$ cat src/rtl/mips_pkg.sv
// Shared constants and types for the MIPS instruction-fetch front end.
package mips_pkg;

  localparam int unsigned XLEN    = 32;
  localparam int unsigned INSTR_W = 32;

  localparam logic [XLEN-1:0] RESET_PC_DEF = 32'h0000_3000;
  localparam logic [XLEN-1:0] EXC_VEC_DEF  = 32'h0000_4180;

  typedef enum logic [1:0] {
    ST_FETCH = 2'd0,
    ST_HOLD  = 2'd1,
    ST_DRAIN = 2'd2
  } fetch_state_e;

  typedef struct packed {
    logic [INSTR_W-1:0] instr;
    logic [XLEN-1:0]    pc;
  } fetch_pkt_t;

endpackage

$ cat src/rtl/fetch_hold_buf.sv
// Single-entry skid buffer that parks a completed fetch while IF/ID is stalled.
module fetch_hold_buf
  import mips_pkg::*;
(
  input  logic       clk,
  input  logic       reset,
  input  logic       load,
  input  logic       drain,
  input  logic       clear,
  input  fetch_pkt_t load_pkt,
  output logic       valid,
  output fetch_pkt_t pkt
);

  logic       valid_q, valid_d;
  fetch_pkt_t pkt_q, pkt_d;

  always_comb begin
    valid_d = valid_q;
    pkt_d   = pkt_q;
    if (clear) begin
      valid_d = 1'b0;
      pkt_d   = '0;
    end else if (load) begin
      valid_d = 1'b1;
      pkt_d   = load_pkt;
    end else if (drain) begin
      valid_d = 1'b0;
    end
  end

  always_ff @(posedge clk) begin
    if (reset) begin
      valid_q <= 1'b0;
      pkt_q   <= '0;
    end else begin
      valid_q <= valid_d;
      pkt_q   <= pkt_d;
    end
  end

  assign valid = valid_q;
  assign pkt   = pkt_q;

endmodule

$ cat src/rtl/fetch_sequencer.sv
// PC owner and instruction-fetch controller feeding the IF/ID register.
// Optional misaligned-PC trap enabled by defining PC_ALIGN_CHK_EN.
module fetch_sequencer
  import mips_pkg::*;
#(
  parameter logic [XLEN-1:0] RESET_PC = RESET_PC_DEF,
  parameter logic [XLEN-1:0] EXC_VEC  = EXC_VEC_DEF
) (
  input  logic               clk,
  input  logic               reset,
  input  logic               stall,
  input  logic               redir_valid,
  input  logic [XLEN-1:0]    redir_target,
  input  logic               exc_valid,
  input  logic               eret_valid,
  input  logic [XLEN-1:0]    epc,
  output logic               imem_req,
  output logic [XLEN-1:0]    imem_addr,
  input  logic               imem_ready,
  input  logic [INSTR_W-1:0] imem_rdata,
  output logic               if_valid,
  output logic [INSTR_W-1:0] if_instr,
  output logic [XLEN-1:0]    if_pc,
`ifdef PC_ALIGN_CHK_EN
  output logic               if_adel,
`endif
  output logic [XLEN-1:0]    if_pc4
);

  fetch_state_e       state_q, state_d;
  logic [XLEN-1:0]    pc_q, pc_d;
  logic               pend_valid_q, pend_valid_d;
  logic [XLEN-1:0]    pend_target_q, pend_target_d;
  logic               if_valid_q, if_valid_d;
  logic [INSTR_W-1:0] if_instr_q, if_instr_d;
  logic [XLEN-1:0]    if_pc_q, if_pc_d;

  logic               flush;
  logic [XLEN-1:0]    flush_tgt;
  logic [XLEN-1:0]    npc;
  logic               hb_load, hb_drain, hb_clear, hb_valid;
  fetch_pkt_t         hb_load_pkt, hb_pkt;
  logic               fetch_ok;

`ifdef PC_ALIGN_CHK_EN
  logic               if_adel_q, if_adel_d;
  logic               misalign;
  assign misalign = (pc_q[1:0] != 2'b00);
  assign fetch_ok = !misalign;
`else
  assign fetch_ok = 1'b1;
`endif

  assign flush       = exc_valid | eret_valid;
  assign flush_tgt   = exc_valid ? EXC_VEC : epc;
  assign npc         = pend_valid_q ? pend_target_q : pc_q + XLEN'(4);
  assign hb_load_pkt = '{instr: imem_rdata, pc: pc_q};

  fetch_hold_buf u_hold_buf (
    .clk      (clk),
    .reset    (reset),
    .load     (hb_load),
    .drain    (hb_drain),
    .clear    (hb_clear),
    .load_pkt (hb_load_pkt),
    .valid    (hb_valid),
    .pkt      (hb_pkt)
  );

  // Next-state, PC and IF/ID update
  always_comb begin
    state_d       = state_q;
    pc_d          = pc_q;
    pend_valid_d  = pend_valid_q;
    pend_target_d = pend_target_q;
    if_valid_d    = if_valid_q;
    if_instr_d    = if_instr_q;
    if_pc_d       = if_pc_q;
    hb_load       = 1'b0;
    hb_drain      = 1'b0;
    hb_clear      = 1'b0;
`ifdef PC_ALIGN_CHK_EN
    if_adel_d     = if_adel_q;
`endif

    unique case (state_q)
      ST_FETCH: begin
        if (flush) begin
          if_valid_d = 1'b0;
          hb_clear   = 1'b1;
`ifdef PC_ALIGN_CHK_EN
          if_adel_d  = 1'b0;
`endif
          if (imem_ready || !fetch_ok) begin
            pc_d         = flush_tgt;
            pend_valid_d = 1'b0;
          end else begin
            pend_target_d = flush_tgt;
            pend_valid_d  = 1'b1;
            state_d       = ST_DRAIN;
          end
        end else if (!fetch_ok) begin
          // Misaligned PC: deliver a faulting bubble and park until a flush
          if (!stall) begin
            if_valid_d = 1'b1;
            if_instr_d = '0;
            if_pc_d    = pc_q;
`ifdef PC_ALIGN_CHK_EN
            if_adel_d  = 1'b1;
`endif
          end
        end else if (imem_ready) begin
          pend_valid_d = 1'b0;
          pc_d         = npc;
          if (!stall) begin
            if_valid_d = 1'b1;
            if_instr_d = imem_rdata;
            if_pc_d    = pc_q;
`ifdef PC_ALIGN_CHK_EN
            if_adel_d  = 1'b0;
`endif
            // Completing fetch is the delay slot; redirect takes effect next
            if (redir_valid) pc_d = redir_target;
          end else begin
            hb_load = 1'b1;
            state_d = ST_HOLD;
          end
        end else if (!stall) begin
          if_valid_d = 1'b0;
          if (redir_valid) begin
            pend_target_d = redir_target;
            pend_valid_d  = 1'b1;
          end
        end
      end

      ST_HOLD: begin
        if (flush) begin
          if_valid_d   = 1'b0;
          hb_clear     = 1'b1;
          pc_d         = flush_tgt;
          pend_valid_d = 1'b0;
          state_d      = ST_FETCH;
`ifdef PC_ALIGN_CHK_EN
          if_adel_d    = 1'b0;
`endif
        end else if (!stall) begin
          if_valid_d = hb_valid;
          if_instr_d = hb_pkt.instr;
          if_pc_d    = hb_pkt.pc;
          hb_drain   = 1'b1;
          state_d    = ST_FETCH;
`ifdef PC_ALIGN_CHK_EN
          if_adel_d  = 1'b0;
`endif
          if (redir_valid) pc_d = redir_target;
        end
      end

      ST_DRAIN: begin
        if_valid_d = 1'b0;
        if (flush) pend_target_d = flush_tgt;
        if (imem_ready) begin
          pc_d         = flush ? flush_tgt : pend_target_q;
          pend_valid_d = 1'b0;
          state_d      = ST_FETCH;
        end
      end

      default: begin
        state_d = ST_FETCH;
      end
    endcase
  end

  always_ff @(posedge clk) begin
    if (reset) begin
      state_q       <= ST_FETCH;
      pc_q          <= RESET_PC;
      pend_valid_q  <= 1'b0;
      pend_target_q <= '0;
      if_valid_q    <= 1'b0;
      if_instr_q    <= '0;
      if_pc_q       <= '0;
`ifdef PC_ALIGN_CHK_EN
      if_adel_q     <= 1'b0;
`endif
    end else begin
      state_q       <= state_d;
      pc_q          <= pc_d;
      pend_valid_q  <= pend_valid_d;
      pend_target_q <= pend_target_d;
      if_valid_q    <= if_valid_d;
      if_instr_q    <= if_instr_d;
      if_pc_q       <= if_pc_d;
`ifdef PC_ALIGN_CHK_EN
      if_adel_q     <= if_adel_d;
`endif
    end
  end

  // DRAIN keeps presenting the abandoned address until imem completes it
  assign imem_req  = !reset && (((state_q == ST_FETCH) && fetch_ok) || (state_q == ST_DRAIN));
  assign imem_addr = pc_q;
  assign if_valid  = if_valid_q;
  assign if_instr  = if_instr_q;
  assign if_pc     = if_pc_q;
  assign if_pc4    = if_pc_q + XLEN'(4);
`ifdef PC_ALIGN_CHK_EN
  assign if_adel   = if_adel_q;
`endif

endmodule

$ cat config.mk
export PLATFORM = asap7
export DESIGN_NAME = fetch_sequencer
export DESIGN_NICKNAME = d
export VERILOG_FILES = /design/src/rtl/mips_pkg.sv /design/src/rtl/fetch_hold_buf.sv /design/src/rtl/fetch_sequencer.sv
export SDC_FILE = /design/constraint.sdc
export NUM_CORES = 1
export LEC_CHECK = 0
export ABC_AREA = 1
export BUFFER_PORTS_ARGS = -buffer_cell BUFx2_ASAP7_75t_R
export CORE_MARGIN = 2
export CORE_UTILIZATION = 58
export CORNER = BC
export CTS_CLUSTER_DIAMETER = 20
export CTS_CLUSTER_SIZE = 40
export DETAILED_ROUTE_END_ITERATION = 6
export MAX_ROUTING_LAYER = M5
export PLACE_DENSITY = 0.84
export SETUP_SLACK_MARGIN = 2.0
export SLEW_MARGIN = 10
export SYNTH_ARGS = -nofsm -noshare
export SYNTH_HDL_FRONTEND = slang
export SYNTH_SLANG_ARGS = --single-unit
$ cat constraint.sdc
# times in ps, capacitances in fF
create_clock -name clk -period 220 [get_ports clk]
set_input_delay 0 -clock clk [delete_from_list [all_inputs] [get_ports clk]]
set_output_delay 0 -clock clk [all_outputs]
set_load 0.5 [all_outputs]
== Word-level counts from Yosys, hierarchy flattened ==
Cells that the tools add are included.

* Memories: 0
* Bits in read-only memories: 0
* Input bits: 103
* Logic and storage cells: 111
* Bits in writable memories: 0
* Bits in registers: 197
* Latch bits: 0
* Output and inout bits: 130

* Eq/ne operators: 19
* Shift operators: 0
* Reductions and logical operators: 16
* $lt $le $gt $ge: 0
* Muxes and demuxes: 63
* Bitwise gates (word level): 1
* Add/sub/neg operators: 2
* Divide/modulo/power cells: 0
* Multiply operators: 0

{| class="wikitable"
|+ Operators by type and width
! cell !! count
|-
| 2-to-1 mux 32 bit || 25
|-
| one-hot mux 32 bit (2 select lines) || 3
|-
| one-hot mux 32 bit (3 select lines) || 1
|-
| adder 32 x 3 -> 32 bit (second input constant) || 2
|-
| 2-to-1 mux 1 bit || 24
|-
| inequality test 3 bit (second input constant) || 7
|-
| inequality test 2 bit (second input constant) || 8
|-
| AND reduction 5 bit || 3
|-
| 2-to-1 mux 2 bit || 7
|-
| inequality test 4 bit (second input constant) || 2
|-
| one-hot mux 1 bit (3 select lines) || 2
|-
| one-hot mux 2 bit (3 select lines) || 1
|-
| AND reduction 6 bit || 1
|-
| nonzero test 2 bit || 3
|-
| AND reduction 4 bit || 1
|-
| OR reduction 2 bit || 2
|-
| AND reduction 3 bit || 1
|-
| nonzero test 3 bit || 1
|-
| equality test 2 x 1 -> 1 bit (second input constant) || 1
|-
| equality test 2 bit (second input constant) || 1
|-
| zero test 2 bit || 1
|-
| logical AND 1 bit || 1
|-
| zero test 1 bit || 1
|-
| logical OR 1 bit || 1
|-
| OR 1 bit || 1
|}

== Longest topological paths before layout ==
Gate-level depths: netlist of the first run.

* Depth in word-level cells: 7
* Depth in mapped cells: 11
* Gate-level depth less buffers: 10

== By module ==
From an unflattened synthesis of the first run, not the netlist that was laid out.

* Cells, all modules: 1,686
* Area total of the unflattened synthesis: 194.278 um2

{| class="wikitable"
|+ Modules (own cells, without submodules)
! module !! area each (um2) !! cells each !! times used !! seq. area each (um2)
|-
| fetch_sequencer || 149.489 || 1,336 || 1 || 38.491
|-
| fetch_hold_buf || 44.790 || 350 || 1 || 18.954
|}

== Least setup slack after synthesis of the first run ==
Ideal clock, no wire load.

* Path kind: reg2reg
* Start point: reg pc_q[2], in the netlist imem_addr[2]
* End point: reg pc_q[26], in the netlist imem_addr[26]
* Stages on the path, launching flop included: 10
* Slack: 14.5 ps
* Arrival time: 190.4 ps
* Data required time: 204.9 ps
* Buffers on the path: 0
* Setup time: 15.1 ps
* Period minus slack after synthesis: 205.5 ps
* Path through: DFFHQNx1 > NOR2x2 > NAND2x2 > NOR2x1 > NAND2x2 > NOR2x1 > XOR2x2 > OAI21x1 > NAND2x1 > AOI21x1

* Longest elaborated chain between the ends: 7

{| class="wikitable"
|+ Ends and longest elaborated chain
! what !! line !! RTL
|-
| from (decl) || fetch_sequencer.sv:31 || <nowiki>logic [XLEN-1:0] pc_q, pc_d;</nowiki>
|-
| from (signal assigned) || fetch_sequencer.sv:190 || <nowiki>pc_q <= pc_d;</nowiki>
|-
| adder 32 x 3 -> 32 bit (*) || fetch_sequencer.sv:56 || <nowiki>assign npc = pend_valid_q ? pend_target_q : pc_q + XLEN'(4);</nowiki>
|-
| 2-to-1 mux 32 bit (*) || fetch_sequencer.sv:56 ||
|-
| 2-to-1 mux 32 bit || fetch_sequencer.sv:123 || <nowiki>if (redir_valid) pc_d = redir_target;</nowiki>
|-
| 2-to-1 mux 32 bit (*) || fetch_sequencer.sv:115 || <nowiki>if (!stall) begin</nowiki>
|-
| 2-to-1 mux 32 bit (*) || fetch_sequencer.sv:112 || <nowiki>end else if (imem_ready) begin</nowiki>
|-
| 2-to-1 mux 32 bit (*) || fetch_sequencer.sv:88 || <nowiki>if (flush) begin</nowiki>
|-
| one-hot mux 32 bit (3 select lines) (*) || fetch_sequencer.sv:86 || <nowiki>unique case (state_q)</nowiki>
|}

Mark *: on every way between the ends. The rest lies on a longest branch, timed or not. The select of a mux whose other input is x is not followed.
A chain may end at the register's enable or synchronous reset.

== Final worst setup path of the first run ==
* Start point: reg if_pc_q[3], in the netlist if_pc[3]
* End point: out if_pc4[28]

* Longest elaborated chain between the ends: 1

{| class="wikitable"
|+ Ends and longest elaborated chain
! what !! line !! RTL
|-
| from (decl) || fetch_sequencer.sv:36 || <nowiki>logic [XLEN-1:0] if_pc_q, if_pc_d;</nowiki>
|-
| from (signal assigned) || fetch_sequencer.sv:195 || <nowiki>if_pc_q <= if_pc_d;</nowiki>
|-
| adder 32 x 3 -> 32 bit || fetch_sequencer.sv:208 || <nowiki>assign if_pc4 = if_pc_q + XLEN'(4);</nowiki>
|-
| to (decl) || fetch_sequencer.sv:27 || <nowiki>output logic [XLEN-1:0] if_pc4</nowiki>
|}

Every way passes these cells.

==> impl_metrics.toml, run 1 <==
[sta]
fin_worst_skew_ps = 5.38
hold_slack_ps = 4.70
period_needed_ps = 256
max_slew_margin_pct = 53.7
max_freq_ghz = 3.90
setup_tns_ps = -678
setup_ws_ps = -36.2
tightest_slew_ps = 148
hold_viol = 0
setup_viol = 30
post-route-period-util_pct = 116
rsz0062_at_grt = "yes"
slew_violations = 0

[routing]
drc = 0
wl_per_cell_um = 2.34
wirelength_mm = 5.55
drt_iter0_markers = 459
first_pass_iters = 4
vias = 17600
vias_per_cell = 7.42
ant_nets = 0

[worst_setup_path]
cp_max_fo = 5
cp_slowest_stage_delay_ps = 41
worst-path-buf-inv = 2
path_delay_family = "simple AND/OR/NAND/NOR gates"
arrival_ps = 256
crit_type = "register to primary output"
crit_path_cell_trace = "NOR2x1 > AND2x4 > NAND2x2 > NOR3x2 > NAND3x2 > BUFx6f > NOR3x2 > AND2x2 > NOR2x1 > BUFx3"
required_ps = 220
endpoint_kind = "primary output"
slowest_stage = "DFFHQNx1"
cp-start-kind = "register"

[final_layout]
antenna_cells = 0
nets = 2333
final_cells = 2373
layout-drive-gt1-share_pct = 52.7
area_growth_pct = 30.0
final_util_pct = 77.6

[synthesis]
syn_area_per_cell_um2 = 0.114
synth_warnings = 1
synth-main-ff-cell = "DFFHQNx1"
synth_nets = 1742
synthArstFlopShare_pct = 0
synth_cell_types = 34
synthesis.area_um2 = 187
syn_inst = 1639
ys_ff_latch = 197
synth.area.top_cells = "DFFHQNx1 (31%), OA21x2 (12%), NAND2x1 (9.4%)"
ys_seq_area_share_pct = 30.7
synth_commonest_cells = "INVx1 (246), OA21x2 (226), NAND2x1 (202)"
yosysTopAreaCell = "DFFHQNx1"
yosysMostFrequentCell = "INVx1"
synth_top_cell_area_share_pct = 30.7

[power]
p_int_mw = 2.71
power_frac_comb_pct = 25.6
seqPwrFrac_pct = 39.4
netSwitchingFraction_pct = 29.4
power_switching_mw = 1.13
powerDensity_mw_per_mm2 = 15800
finalPower_mw = 3.84
clockPowerShare_pct = 35.0
leakage_nw = 165
peakVddDrop_mv = 9.63

[clock_tree]
path_clk_slew_ps = 17
root_buffer = "BUFx4"
clockBufferDepth = 2
cts_made_buffers = 17
clk_latency_ps = 66
htreeDepth = 4
cts_sinks = 197
cts_tree = "built"

[floorplan]
die_area_um2 = 483
die_x_um = 22.0
initial_core_util_pct = 59.7
core_um2 = 314
die_h_um = 22.0
rows = 65
io_pins = 233

[status]
violations = "setup timing"
outcome = "finished, violations left"

[global_route]
grt_use_total_pct = 17.2
grt_overflow = 0
grt_pass1_vias = 15700
grt_pass1_wl_mm = 8.34
grt_max_degree = 65

[job]
drv_cap = 0

[placement]
dp.cells = 1945
io_buffers = 232
dp_hpwl_mm = 3.62
gp_congestion = 0.672

[min_path]
hp-class = "input pin to register"
cell type report:
type / instances / area (µm²)
clock inverters: 9 / 1.81
repair buffers: 691 / 53.6
inverters: 256 / 11.4
well taps: 130 / 3.79
fillers: 1382 / 70.2
clock buffers: 23 / 5.58
multi-input cells: 1067 / 110
flip-flops and latches: 197 / 57.5
power by group through the flow:
stage          registers, mW  clock network [mW]  logic, mW
3_5_place_dp            1.56                   0      0.797
3_3_place_gp            1.55                   0      0.789
6_report                1.51                1.34      0.984
2_1_floorplan           1.55                   0      0.619
4_1_cts                 1.51                1.34      0.949
5_1_grt                 1.51                1.38       1.02
cells by family (layout without fill, tap and decap cells):
group,count (synthesis),count (layout),share of synthesized area [%]
AOI/OAI and AO/OA,641,641,36.5
and+or+nand+nor,404,404,19.8
buffers and inverters,375,979,11.1
DFF,197,197,30.7
xor gates and xnor gates,22,22,1.88
worst register-to-register path, delay by kind of cell (launching register included):
family	cells	stage delay (ps)
simple gates	3	91
buf+inv	2	41
flops	1	42
compound gates	2	46
metrics by stage:
stage	instance area [µm²]	worst slack (ps)
2_1_floorplan	187	14.5
3_3_place_gp	205	15.4
3_5_place_dp	205	11.5
4_1_cts	241	-40.5
5_1_grt	244	-46.6
6_report	244	-36.2
cell usage in the layout, fill, tap and decap left out, types with 4 or more instances in the layout:
cell / n
AND2x2: 26
AND2x4: 4
AND3x1: 46
AND4x1: 4
AO21x1: 136
AO221x1: 6
AOI211x1: 12
AOI21x1: 95
BUFx10: 16
BUFx2: 584
BUFx24: 4
BUFx3: 79
BUFx6f: 25
DFFHQNx1: 193
DFFHQNx2: 4
INVx1: 243
INVx2: 9
INVx3: 5
NAND2x1: 199
NAND2x2: 8
NAND3x1: 4
NOR2x1: 87
NOR2x2: 10
OA211x2: 130
OA21x2: 226
OAI21x1: 31
OR2x2: 8
XOR2x2: 22
registers in the layout, summed over array words and instances, names as in the netlist:
register          flops
if_pc                32
if_instr             32
state_q               2
u_hold_buf.pkt       64
u_hold_buf.valid      1
imem_addr            32
pend_valid_q          1
pend_target_q        32
if_valid              1
timing repair:
action,CTS,global route
endpoints found under the hold margin,133,1
setup endpoints to repair,24,57
gates cloned,0,1
hold buffers,367,1
setup buffers,11,17
resized for setup,23,20
pin swaps,9,9
worst paths after layout:
check	from	endpoint	slack, ps	cells past startpoint
worst max-delay path	if_pc[3]	if_pc4[28]	-36	10
worst min-delay path	redir_target[23]	pend_target_q[23]	5	6
worst max register to register	state_q[0]	if_pc[7]	-4	7
worst min register to register	pend_target_q[6]	pend_target_q[6]	51	2
per-layer routing:
layer  GRT usage (%)  wire [µm]  part of all wire (%)
M7                 -          0                     0
M3              26.3       2640                    47
M5              3.48        222                   4.0
M6                 -          0                     0
M2              30.2       1930                    35
M4              4.22        764                    14
Note: power is estimated with default switching activity, not from simulation.
==> inputs of run 2 (changes only) <==
--- a/config.mk
+++ b/config.mk
@@ -7,14 +7,16 @@
 export LEC_CHECK = 0
 export ABC_AREA = 1
 export BUFFER_PORTS_ARGS = -buffer_cell BUFx2_ASAP7_75t_R
+export CORE_ASPECT_RATIO = 1.25
 export CORE_MARGIN = 2
-export CORE_UTILIZATION = 58
+export CORE_UTILIZATION = 59
 export CORNER = BC
+export CTS_BUF_LIST = BUFx8_ASAP7_75t_R
 export CTS_CLUSTER_DIAMETER = 20
 export CTS_CLUSTER_SIZE = 40
 export DETAILED_ROUTE_END_ITERATION = 6
 export MAX_ROUTING_LAYER = M5
-export PLACE_DENSITY = 0.84
+export PLACE_DENSITY = 0.86
 export SETUP_SLACK_MARGIN = 2.0
 export SLEW_MARGIN = 10
 export SYNTH_ARGS = -nofsm -noshare
==> run 2 against run 1 <==
The run still ends with setup timing unresolved; sequential cell count is the same; utilization is 2.9 points lower; via count decreased by 5.8%; setup slack better by 14 ps; clock skew down 0.46 ps; maximum frequency up 5.6%; largest cell class unchanged.
==> impl_metrics.toml, run 2 (synthesis gave the netlist of run 1 again) <==
[floorplan]
die_area_um2 = 477
die_x_um = 19.9
core_um2 = 313
die_h_um = 23.9
rows = 73
io_pins = 233
initial_core_util_pct = 59.9

[worst_setup_path]
cp_slowest_stage_delay_ps = 41
crit_end = "if_pc4[28]"
crit_start = "if_pc[2]"
r2r-end = "u_hold_buf.pkt[58]"
path_delay_family = "simple AND/OR/NAND/NOR gates"
crit_path_cell_trace = "NOR2x1 > AND2x4 > NAND2x2 > NOR3x2 > NAND3x2 > BUFx6f > NOR3x2 > AND2x2 > NOR2x1 > BUFx3"
endpoint_kind = "primary output"
slowest_stage = "DFFHQNx1"
r2r_slack_ps = 3
cp.depth = 10
cp-start-kind = "register"
crit_type = "register to primary output"
arrival_ps = 243
cp_max_fo = 5
reg2reg_from = "state_q[1]"
worstRegToRegCells = 7
worst-path-buf-inv = 2
required_ps = 220

[final_layout]
seqCellArea_um2 = 57.5
antenna_cells = 0
final_cells = 2281
n_fill_cell = 1461
largest_register_ffs = 64
layout-drive-gt1-share_pct = 50.4
final_cell_mix = "BUFx2 (457), INVx1 (243), OA21x2 (226)"
area_growth_pct = 24.9
multi_input_area_um2 = 110
nets = 2225
fin_area_um2 = 234
layout_commonest_cell = "BUFx2"

[sta]
tightest_slew_ps = 170
max_freq_ghz = 4.12
setup_viol = 24
post-route-period-util_pct = 110
hold_viol = 0
period_needed_ps = 243
setup_tns_ps = -362
rsz0062_at_grt = "yes"
setup_ws_ps = -22.7
fin_worst_skew_ps = 4.92
max_slew_margin_pct = 46.8
slew_violations = 0

[global_route]
grt_max_degree = 65
grt_pass1_wl_mm = 7.74
use_m2_pct = 27.8
top_usage_layer = "M2"
use_m3_pct = 25.9
grt_use_total_pct = 16.2
grt_pass1_vias = 15300
grt_overflow = 0
use_m4_pct = 3.33

[placement]
dp_hpwl_mm = 3.58
gp_congestion = 0.695
placed_area_um2 = 208
dp.cells = 1976
io_buffers = 232
place_ws_ps = 8.13

[power]
leakage_nw = 159
powerDensity_mw_per_mm2 = 14400
peakVddDrop_mv = 8.30
finalPower_mw = 3.38

[routing]
wirelength_mm = 5.08
vias_per_cell = 7.27
ant_nets = 0
first_pass_iters = 4
wl_per_cell_um = 2.23
drc = 0
vias = 16600
drt_iter0_markers = 408

[clock_tree]
cts_made_buffers = 17
htreeDepth = 4
cts_sinks = 197
root_buffer = "BUFx8"
clk_latency_ps = 52
cts_tree = "built"
clockBufferDepth = 2
path_clk_slew_ps = 16

[status]
violations = "setup timing"
outcome = "finished, violations left"

[min_path]
hp-class = "input pin to register"

[job]
drv_cap = 0
run 2: cell types whose count changed in the layout (fill, tap and decap cells not counted), moves of 2 or more:
cell    previous run  this run
BUFx4f             2         0
BUFx12             2         0
BUFx24             4         1
BUFx10            16         0
INVx2              9        13
NOR2x2            10        12
BUFx6f            25        27
BUFx3             79        98
INVx4              0         4
BUFx8              0        18
BUFx2            584       457
NOR2x1            87        85
run 2: metrics by stage:
| step | util [%] | hold slack (ps) |
|---|---|---|
| floorplan | - | 5.57 |
| global placement | 66.3 | 19.3 |
| detailed placement | 66.3 | 19.5 |
| CTS | 74.1 | 0.961 |
| global route | 74.7 | 4.16 |
| finish | 74.7 | 6.52 |
run 2: worst min path at each step:
stage | start | to | slack, ps | cells after the start
after floorplan | imem_rdata[16] | u_hold_buf.pkt[48] | 6 | 1
after global placement | imem_rdata[27] | u_hold_buf.pkt[59] | 19 | 2
after detailed placement | imem_rdata[15] | u_hold_buf.pkt[47] | 19 | 2
after CTS | imem_ready | state_q[1] | 1 | 5
after global routing | redir_target[18] | pend_target_q[18] | 4 | 5
final | redir_target[18] | pend_target_q[18] | 7 | 5
run 2: area by class of cell:
type / instances / share of cell area [%]
inverters: 256 / 4.89
repair buffers: 583 / 19.8
well taps: 146 / 1.82
flip-flops and latches: 197 / 24.6
clock inverters: 14 / 0.623
multi-input cells: 1067 / 47.0
clock buffers: 18 / 1.35
run 2: worst reg2reg max path, stage delays in order (launching register included):
cell and delay, ps:
DFFHQNx1 46, BUFx3 22, AND3x1 30, AND2x2 25
INVx2 9, BUFx3 30, OA21x2 38, BUFx2 14
run 2: timing repair:
item                                   CTS  global route
cloned                                   0             0
setup buffers                           11            14
gates resized for setup                 18            29
endpoints found under the hold margin  121             0
pin swaps                                8            11
setup endpoints to repair               22            63
hold buffers                           248             0
run 2: metal layers:
| metal | wire length (µm) | vias to the layer above |
|---|---|---|
| M7 | 0 | - |
| M6 | 0 | 0 |
| M1 | - | 6385 |
| M2 | 1760 | 8677 |
| M5 | 205 | 0 |
| M4 | 638 | 186 |
| M3 | 2470 | 1337 |
run 2: power by group:
| group | switching (mW) | internal (mW) |
|---|---|---|
| Sequential | 0.0669 | 1.44 |
| Clock | 0.536 | 0.410 |
| Combinational | 0.459 | 0.463 |
==> inputs of run 3 (changes only) <==
--- a/config.mk
+++ b/config.mk
@@ -5,7 +5,7 @@
 export SDC_FILE = /design/constraint.sdc
 export NUM_CORES = 1
 export LEC_CHECK = 0
-export ABC_AREA = 1
+export ABC_AREA = 0
 export BUFFER_PORTS_ARGS = -buffer_cell BUFx2_ASAP7_75t_R
 export CORE_ASPECT_RATIO = 1.25
 export CORE_MARGIN = 2
==> run 3 against run 2 <==
The run still ends with setup timing unresolved; synthesized area increased by 1.3%; cell area shrank 1.8%; via count up 0.75%; clock power hardly changed; sequential cell count stayed put; non-clock buffer count shrank 55; clock skew decreased by 0.61 ps; global-route usage down 0.12 points; sequential power is essentially flat; critical endpoint is now if_pc4[19].
==> impl_metrics.toml, run 3 <==
[status]
outcome = "finished, violations left"
violations = "setup timing"

[power]
netSwitchingFraction_pct = 29.7
p_int_mw = 2.31
powerDensity_mw_per_mm2 = 14300
seqPwrFrac_pct = 45.0
power_frac_comb_pct = 26.2
leakage_nw = 143
clockPowerShare_pct = 28.8
power_switching_mw = 0.976
peakVddDrop_mv = 10.1

[synthesis]
synth_warnings = 1
syn_area_per_cell_um2 = 0.127
synth_nets = 1601
synth_cell_types = 40
synthXorXnorAreaFrac_pct = 2.22
syn_inst = 1498
synth.area.top_cells = "DFFHQNx1 (30%), OA211x2 (11%), AOI211x1 (8.6%)"
ys_seq_area_share_pct = 30.3
ys_ff_latch = 197
synthSimpleGateAreaFrac_pct = 18.1
synth-main-ff-cell = "DFFHQNx1"
synth_comb_area_leader = "compound AO/OA/AOI/OAI gates"
synthAdderAreaFrac_pct = 0.0691
synth_compound_area_share_pct = 39.7
synthesis.area_um2 = 190
yosysTopAreaCell = "DFFHQNx1"
synth_top_cell_area_share_pct = 30.3
synth_commonest_cells = "DFFHQNx1 (197), OA211x2 (174), INVx1 (154)"
yosysMostFrequentCell = "DFFHQNx1"
synthArstFlopShare_pct = 0

[routing]
drt_iter0_markers = 534
ant_nets = 0
vias = 16700
drt-m2-wl_mm = 1.76
wl_per_cell_um = 2.56
wirelength_mm = 5.24
drc = 0
dr_wl_m3_mm = 2.60
first_pass_iters = 4
vias_per_cell = 8.15
m4_length_um = 730

[worst_setup_path]
cp-start-kind = "register"
endpoint_kind = "primary output"
r2r-end = "imem_addr[29]"
arrival_ps = 265
r2r_slack_ps = 0.6
crit_type = "register to primary output"
crit_end = "if_pc4[19]"
required_ps = 220
cp_max_fo = 8
crit_start = "if_pc[6]"
worstRegToRegCells = 6
reg2reg_from = "state_q[0]"

[sta]
rsz0062_at_grt = "yes"
period_needed_ps = 265
hold_viol = 0
max_freq_ghz = 3.77
slew_violations = 0
tightest_slew_ps = 96.3
post-route-period-util_pct = 121
max_slew_margin_pct = 69.9
setup_viol = 19
fin_worst_skew_ps = 4.31
setup_ws_ps = -45.3

[floorplan]
rows = 73
core_um2 = 315
die_h_um = 24.1
initial_core_util_pct = 60.2
die_area_um2 = 482
die_x_um = 20.0
io_pins = 233

[final_layout]
largest_register_ffs = 64
seqCellArea_um2 = 57.5
fin_area_um2 = 230
n_fill_cell = 1452
final_cell_mix = "BUFx2 (378), DFFHQNx1 (195), OA211x2 (174)"
layout_commonest_cell = "BUFx2"
antenna_cells = 0
area_growth_pct = 21.0
multi_input_area_um2 = 114
nets = 1994
layout-drive-gt1-share_pct = 50.5
final_cells = 2050

[placement]
dp.cells = 1842
placed_area_um2 = 212
dp_hpwl_mm = 3.75
gp_congestion = 0.665
io_buffers = 232

[clock_tree]
htreeDepth = 4
clk_latency_ps = 51
root_buffer = "BUFx8"
cts_made_buffers = 17
cts_tree = "built"
path_clk_slew_ps = 17
cts_sinks = 197
clockBufferDepth = 2

[min_path]
hp-class = "input pin to register"

[global_route]
grt_pass1_vias = 14900
grt_pass1_wl_mm = 7.98
use_m3_pct = 25.7
use_m2_pct = 28.0
grt_max_degree = 65
use_m4_pct = 3.65
grt_use_total_pct = 16.1
grt_overflow = 0
top_usage_layer = "M2"

[job]
drv_cap = 0
run 3: repair_timing:
item,CTS,global route
pin swaps,14,13
endpoints found under the hold margin,125,0
gates resized for setup,20,11
setup buffers,8,5
hold buffers,166,0
setup endpoints to repair,20,51
run 3: cell type report:
| type | count | area share (%) |
|---|---|---|
| Inverter | 154 | 2.94 |
| Multi-Input combinational cell | 993 | 49.8 |
| Timing Repair Buffer | 528 | 18.4 |
| Tap cell | 146 | 1.85 |
| Clock inverter | 12 | 0.419 |
| Sequential cell | 197 | 25.0 |
| Clock buffer | 20 | 1.52 |
run 3: cell families after synthesis:
group | count (synthesis)
buffers and inverters | 308
AO/OA/AOI/OAI | 592
flip-flops | 197
adder cells (fa/ha/maj) | 1
XOR/XNOR | 26
AND/OR/NAND/NOR | 374
run 3: power groups by stage:
stage                     Clock (mW)  Combinational (mW)  Sequential, mW
after detailed placement           0               0.787            1.52
after floorplan                    0               0.580            1.53
final                          0.946               0.861            1.48
after global placement             0               0.780            1.52
after global routing           0.983               0.891            1.48
after CTS                      0.945               0.850            1.48
run 3: how the worst min path moves through the flow:
stage                                start            endpoint  slack (ps)  cells past startpoint
after floorplan                    epc[19]   pend_target_q[19]           8                      2
after global placement       imem_rdata[1]  u_hold_buf.pkt[33]          24                      2
after detailed placement    imem_rdata[19]  u_hold_buf.pkt[51]          24                      2
after CTS                       imem_ready          state_q[0]         0.1                      4
after global routing      redir_target[17]       imem_addr[17]         0.5                      4
final                              epc[23]       imem_addr[23]           2                      4
run 3: worst max-delay path, cell delays in order (launching register included):
cell and delay [ps]:
DFFHQNx1 39, OR4x1 30, OR5x1 40, OR3x2 36, OR5x1 34, XNOR2x1 19
BUFx3 15
run 3: layer usage:
| layer | up-vias | part of all wire (%) |
|---|---|---|
| M3 | 1475 | 50 |
| M7 | - | 0 |
| M2 | 8842 | 34 |
| M1 | 6242 | - |
| M5 | 0 | 2.7 |
| M6 | 0 | 0 |
| M4 | 151 | 14 |
run 3: per-stage QoR:
stage               worst slack [ps]  utilization (%)  hold slack (ps)  total power, mW  TNS (ps)
floorplan                      -8.96                -             7.72             2.11     -24.3
global placement                6.11             67.2             24.3             2.30         0
detailed placement              2.42             67.2             24.3             2.31         0
CTS                            -44.0             72.8            0.124             3.27      -647
global route                   -49.8             72.9            0.497             3.36      -755
finish                         -45.3             72.9             1.67             3.29      -662
